## src/rtl/cpu_pkg.sv

```systemverilog
// Shared CPU definitions: memory-sequencer FSM states and the opcodes
// the control unit also decodes.
// Latency: n/a. Backpressure: n/a.
package cpu_pkg;

  typedef enum logic [1:0] {
    IDLE = 2'd0,
    WAIT = 2'd1,
    DONE = 2'd2
  } mas_state_t;

  localparam logic [6:0] LOAD  = 7'b0000011;
  localparam logic [6:0] STORE = 7'b0100011;

endpackage

```

## src/rtl/mem_access_sequencer_sat_counter.sv

```systemverilog
// Saturating up-counter: sticks at all-ones instead of wrapping.
// Latency: count visible one cycle after inc_i. Backpressure: none.
// Ports: clk_i/rst_i (sync, active-high), inc_i increment, cnt_o count.
module sat_counter #(
  parameter int WIDTH = 16
) (
  input  logic             clk_i,
  input  logic             rst_i,
  input  logic             inc_i,
  output logic [WIDTH-1:0] cnt_o
);

  always_ff @(posedge clk_i) begin
    if (rst_i) begin
      cnt_o <= '0;
    end else if (inc_i && (cnt_o != '1)) begin
      cnt_o <= cnt_o + WIDTH'(1);
    end
  end

endmodule

```

## src/rtl/mem_access_sequencer.sv

```systemverilog
// MEM-stage load/store sequencer onto a req/ack data-memory port, with timeout.
// Latency: req one cycle after access seen; stall = ack latency + 1 cycles.
// Backpressure: stall_o freezes the whole pipeline while an access is pending.
// Ports: MemRead_i/MemWrite_i/addr_i/wdata_i from EX/MEM; mem_* to data memory;
//        stall_o to PC/pipeline enables; rdata_o to MEM/WB; err_o timeout pulse;
//        acc_cnt_o/stall_cnt_o saturating performance counters.
module mem_access_sequencer
  import cpu_pkg::*;
#(
  parameter int ADDR_W  = 32,
  parameter int DATA_W  = 32,
  parameter int TIMEOUT = 64,
  parameter int CNT_W   = 16
) (
  input  logic              clk_i,
  input  logic              rst_i,
  input  logic              MemRead_i,
  input  logic              MemWrite_i,
  input  logic [ADDR_W-1:0] addr_i,
  input  logic [DATA_W-1:0] wdata_i,
  input  logic              mem_ack_i,
  input  logic [DATA_W-1:0] mem_rdata_i,
  output logic              mem_req_o,
  output logic              mem_we_o,
  output logic [ADDR_W-1:0] mem_addr_o,
  output logic [DATA_W-1:0] mem_wdata_o,
  output logic              stall_o,
  output logic [DATA_W-1:0] rdata_o,
  output logic              err_o,
  output logic [CNT_W-1:0]  acc_cnt_o,
  output logic [CNT_W-1:0]  stall_cnt_o
);

  localparam int WCNT_W = (TIMEOUT > 1) ? $clog2(TIMEOUT) : 1;
  localparam logic [WCNT_W-1:0] WCNT_LAST = WCNT_W'(TIMEOUT - 1);

  mas_state_t        state, stateNxt;
  logic [WCNT_W-1:0] waitCnt;
  logic              acc;
  logic              ackSeen;
  logic              timeoutHit;

  assign acc = MemRead_i | MemWrite_i;

  always_ff @(posedge clk_i) begin
    if (rst_i) begin
      state <= IDLE;
    end else begin
      state <= stateNxt;
    end
  end

  always_comb begin
    stateNxt   = state;
    stall_o    = 1'b0;
    ackSeen    = 1'b0;
    timeoutHit = 1'b0;
    case (state)
      IDLE: begin
        stall_o = acc;
        if (acc) stateNxt = WAIT;
      end
      WAIT: begin
        stall_o = 1'b1;
        // An ack landing in the last allowed cycle wins over the timeout.
        if (mem_ack_i) begin
          ackSeen = 1'b1;
        end else if (waitCnt == WCNT_LAST) begin
          timeoutHit = 1'b1;
        end
        if (ackSeen || timeoutHit) stateNxt = DONE;
      end
      // The same instruction is still presented in DONE, so acc is ignored.
      DONE:    stateNxt = IDLE;
      default: stateNxt = IDLE;
    endcase
  end

  // Request is high exactly while in WAIT; state is a register, so this is
  // glitch-free and drops on the same edge as a reset.
  assign mem_req_o = (state == WAIT);

  always_ff @(posedge clk_i) begin
    if (rst_i) begin
      mem_we_o    <= 1'b0;
      mem_addr_o  <= '0;
      mem_wdata_o <= '0;
      rdata_o     <= '0;
      err_o       <= 1'b0;
      waitCnt     <= '0;
    end else begin
      err_o <= 1'b0;
      case (state)
        IDLE: begin
          if (acc) begin
            mem_we_o    <= MemWrite_i;
            mem_addr_o  <= addr_i;
            mem_wdata_o <= wdata_i;
            waitCnt     <= '0;
          end
        end
        WAIT: begin
          waitCnt <= waitCnt + WCNT_W'(1);
          if (ackSeen && !mem_we_o) rdata_o <= mem_rdata_i;
          if (timeoutHit) begin
            rdata_o <= '0;
            err_o   <= 1'b1;
          end
        end
        default: ;
      endcase
    end
  end

  sat_counter #(.WIDTH(CNT_W)) uAccCnt (
    .clk_i (clk_i),
    .rst_i (rst_i),
    .inc_i (ackSeen | timeoutHit),
    .cnt_o (acc_cnt_o)
  );

  sat_counter #(.WIDTH(CNT_W)) uStallCnt (
    .clk_i (clk_i),
    .rst_i (rst_i),
    .inc_i (stall_o),
    .cnt_o (stall_cnt_o)
  );

endmodule
```

## config.mk

```make
export PLATFORM = asap7
export DESIGN_NAME = mem_access_sequencer
export DESIGN_NICKNAME = d
export VERILOG_FILES = /design/src/rtl/cpu_pkg.sv /design/src/rtl/mem_access_sequencer_sat_counter.sv /design/src/rtl/mem_access_sequencer.sv
export SDC_FILE = /design/constraint.sdc
export NUM_CORES = 1
export LEC_CHECK = 0
export ABC_AREA = 1
export BUFFER_PORTS_ARGS = -buffer_cell BUFx2_ASAP7_75t_R
export CORE_ASPECT_RATIO = 1.5
export CORE_MARGIN = 1.2
export CORE_UTILIZATION = 35
export CORNER = BC
export CTS_CLUSTER_DIAMETER = 25
export DETAILED_ROUTE_END_ITERATION = 6
export SETUP_SLACK_MARGIN = 15.0
export SLEW_MARGIN = 20
export SYNTH_ARGS = -nofsm -noshare
export SYNTH_HDL_FRONTEND = slang
export SYNTH_SLANG_ARGS = --single-unit
```

## constraint.sdc

```tcl
# times in ps, capacitances in fF
create_clock -name clk_i -period 250 [get_ports clk_i]
set_input_delay 50 -clock clk_i [delete_from_list [all_inputs] [get_ports clk_i]]
set_output_delay 50 -clock clk_i [all_outputs]
set_load 2 [all_outputs]
```

==> flow_summary_export.csv <==
group,metric,value,unit
placement,place.gp.congestion,0.529,
cells_and_area,final_cell_mix,"BUFx2, INVx1, DFFHQNx1",
sta,hold_ws,9.78,ps
critical_path,cp_cell_sequence,"INVx1 -> NAND2x1 -> INVx3 -> NOR2x2 -> INVx3 -> BUFx2",
power,vdd_drop_max,6.23,mV
power,power.switching,0.000661,W
grt,first_global_vias,7319,
power,comb_power_share,0.200,
grt,track_usage,0.0784,
critical_path,worst-path-buf-inv,4,
placement,port_buffers,232,
die,fp.dieW,16.1,µm
clocking,cts_buffer_depth,2,
synth,synth-seq-cells,138,
cells_and_area,final_layout_size_suffix_gt1_frac,0.473,
power,p_sw_frac,0.266,
critical_path,critPathLaunchType,"flip-flop",
cells_and_area,final_cell_area,130,µm²
die,core-area,277,µm²
sta,worst_slack,21.8,ps
power,internal_power,0.00183,W
grt,grt_max_degree,64,
cells_and_area,layout_commonest_cell,"BUFx2",
synth,synth_cells,806,
power,power.density,19200,mW/mm²
clocking,numCtsBuffers,17,
clocking,clk_pin_slew,12,ps
critical_path,crit_arrival,178,ps
die,start_util,0.358,
run,max_cap_viol_count,0,
sta,min_period,228,ps
outcome,outcome,"finished clean",
synth,synth_seq_area_share,0.406,
sta,rsz0062_at_grt,"yes",
drt,drt_iter0_drc,72,
critical_path,cp_max_fo,4,
min_path,hold_path.class,"primary input to flip-flop",
power,pwr-share-clk,0.420,
clocking,cts_root_buffer,"BUFx4",
cells_and_area,nets,1194,
sta,slew_headroom,0.487,
drt,drc,0,
grt,grt_pass1_wl,3740,µm
drt,via_per_inst,5.93,
synth,syn_nets,907,
sta,max_freq,4380,MHz
grt,overflow,0,
synth,yosysWarningCount,1,
sta,worst_clock_skew,3.25,ps
cells_and_area,num_antenna_cells,0,
synth,syn_avg_cell_area,0.123,µm²
critical_path,critPathSlowestCell,"DFFHQNx1",
critical_path,path_common_cell,"INVx3",
drt,drt_wl_total,2350,µm
clocking,cts.sinks,138,
clocking,insertion_delay,63,ps
die,die_y,23.0,µm
cells_and_area,area_growth,30.9,%
drt,dr_total_vias,7452,
sta,setup_violations,0,
synth,mappedNetlistArea,99.1,µm²
sta,finalCritPeriodShare,0.913,
critical_path,cp-end-kind,"output port",
sta,hold_viol_final,0,
placement,hpwl,1750,µm
critical_path,crit_required,200,ps
critical_path,cp_top_family,"buffers and inverters",
critical_path,slowest_delay,44,ps
die,ios,233,
drt,firstDrtPassIters,4,
die,row_count,75,
cells_and_area,utilization,0.469,
placement,placed_cell_area,118,µm²
placement,dp_slack,19.3,ps
synth,yosysUniqueCellTypes,28,
drt,wl_per_cell,1.87,µm
clocking,htree_levels,4,
critical_path,ff2ff_setup_slack,27,ps
sta,slew_viol_final,0,
sta,tns,0,ps
sta,tightest_slew,164,ps
power,power_frac_seq,0.379,
critical_path,path_class,"flip-flop to output port",
drt,antenna_left,0,
clocking,cts_tree,"done",
die,fp.dieArea,371,µm²
power,p_leak,78.0,nW
==> what timing repair did <==
action                                  CTS  global route
hold buffers                             64             0
endpoints found under the setup margin    1             4
gates resized for setup                   2             0
setup buffers                             3             1
hold endpoints to repair                 64             0
pin swaps                                 3             2
==> sequential cells by signal, summed over array words and instances, names as in the netlist <==
signal           cells
mem_addr_o          32
rdata_o             32
state                2
uStallCnt.cnt_o     16
mem_we_o             1
mem_wdata_o         32
uAccCnt.cnt_o       16
err_o                1
waitCnt              6
==> per-stage QoR <==
stage | instances | total power [W]
after floorplan | 806 | 0.00131
after global placement | 1156 | 0.00144
after detailed placement | 1156 | 0.00144
after CTS | 1255 | 0.00251
after global routing | 1256 | 0.00256
final | 1256 | 0.00249
==> cell type report <==
class                      count  area [µm²]
clock buffer                  24        5.66
clock inverter                 8       0.744
fill                        1410         147
inverter                     184        8.16
multi-input combinational    434        46.3
sequential                   138        40.2
tap                          150        4.37
timing repair buffer         318        24.3
==> power by group through the flow <==
| stage | Clock, W | Combinational, W | Sequential, W |
|---|---|---|---|
| 2_1_floorplan | 0 | 0.000347 | 0.000965 |
| 3_3_place_gp | 0 | 0.000473 | 0.000968 |
| 3_5_place_dp | 0 | 0.000473 | 0.000968 |
| 4_1_cts | 0.00106 | 0.000502 | 0.000943 |
| 5_1_grt | 0.00109 | 0.000523 | 0.000945 |
| 6_report | 0.00105 | 0.000498 | 0.000943 |
==> path summary, 6_finish.rpt <==
| check | start | endpoint | cells past startpoint |
|---|---|---|---|
| max | state[0]$_SDFFE_PP0P_ | stall_o | 6 |
| min | mem_ack_i | err_o$_SDFF_PP0_ | 3 |
| max reg2reg | waitCnt[0]$_SDFFE_PP0P_ | rdata_o[21]$_SDFFE_PP0P_ | 7 |
| min reg2reg | uStallCnt.cnt_o[15]$_SDFFE_PP0P_ | uStallCnt.cnt_o[15]$_SDFFE_PP0P_ | 1 |
==> Yosys cell counts (all sizes together) <==
master	n	area, µm²
NOR3	3	0.481
NOR2	62	5.95
OR2	1	0.0875
OA211	2	0.233
AO21	7	0.612
DFFHQN	138	40.2
XOR2	12	1.92
OR4	34	3.47
NAND3	3	0.481
AOI22	1	0.146
NAND2	52	5.02
BUF	50	4.49
AOI221	1	0.204
OAI21	52	6.07
AO22	1	0.131
AOI211	1	0.175
INV	184	8.12
AND3	7	0.612
AOI21	60	7.00
AND2	5	0.437
OA21	130	13.3
==> tightest hold or removal path: stages <==
cell and delay [ps]:
BUFx2 12, NOR2x1 9, AND3x1 13
==> routing by layer <==
metal	up-vias	routed length (µm)	GRT usage
M5	0	98	0.0298
M6	0	0	0
M7	-	0	0
M4	105	250	0.0452
M1	3112	-	-
M2	3848	863	0.153
M3	387	1140	0.156
==> cells by family (layout without fill, tap and decap cells) <==
kind of cell / after synthesis / after routing / share of synthesized area
AO/OA/AOI/OAI: 255 / 255 / 0.281
buffers and inverters: 234 / 534 / 0.127
AND/OR/NAND/NOR: 167 / 167 / 0.167
flip-flops: 138 / 138 / 0.406
XOR/XNOR: 12 / 12 / 0.0194
(Power assumes the default switching activity.)
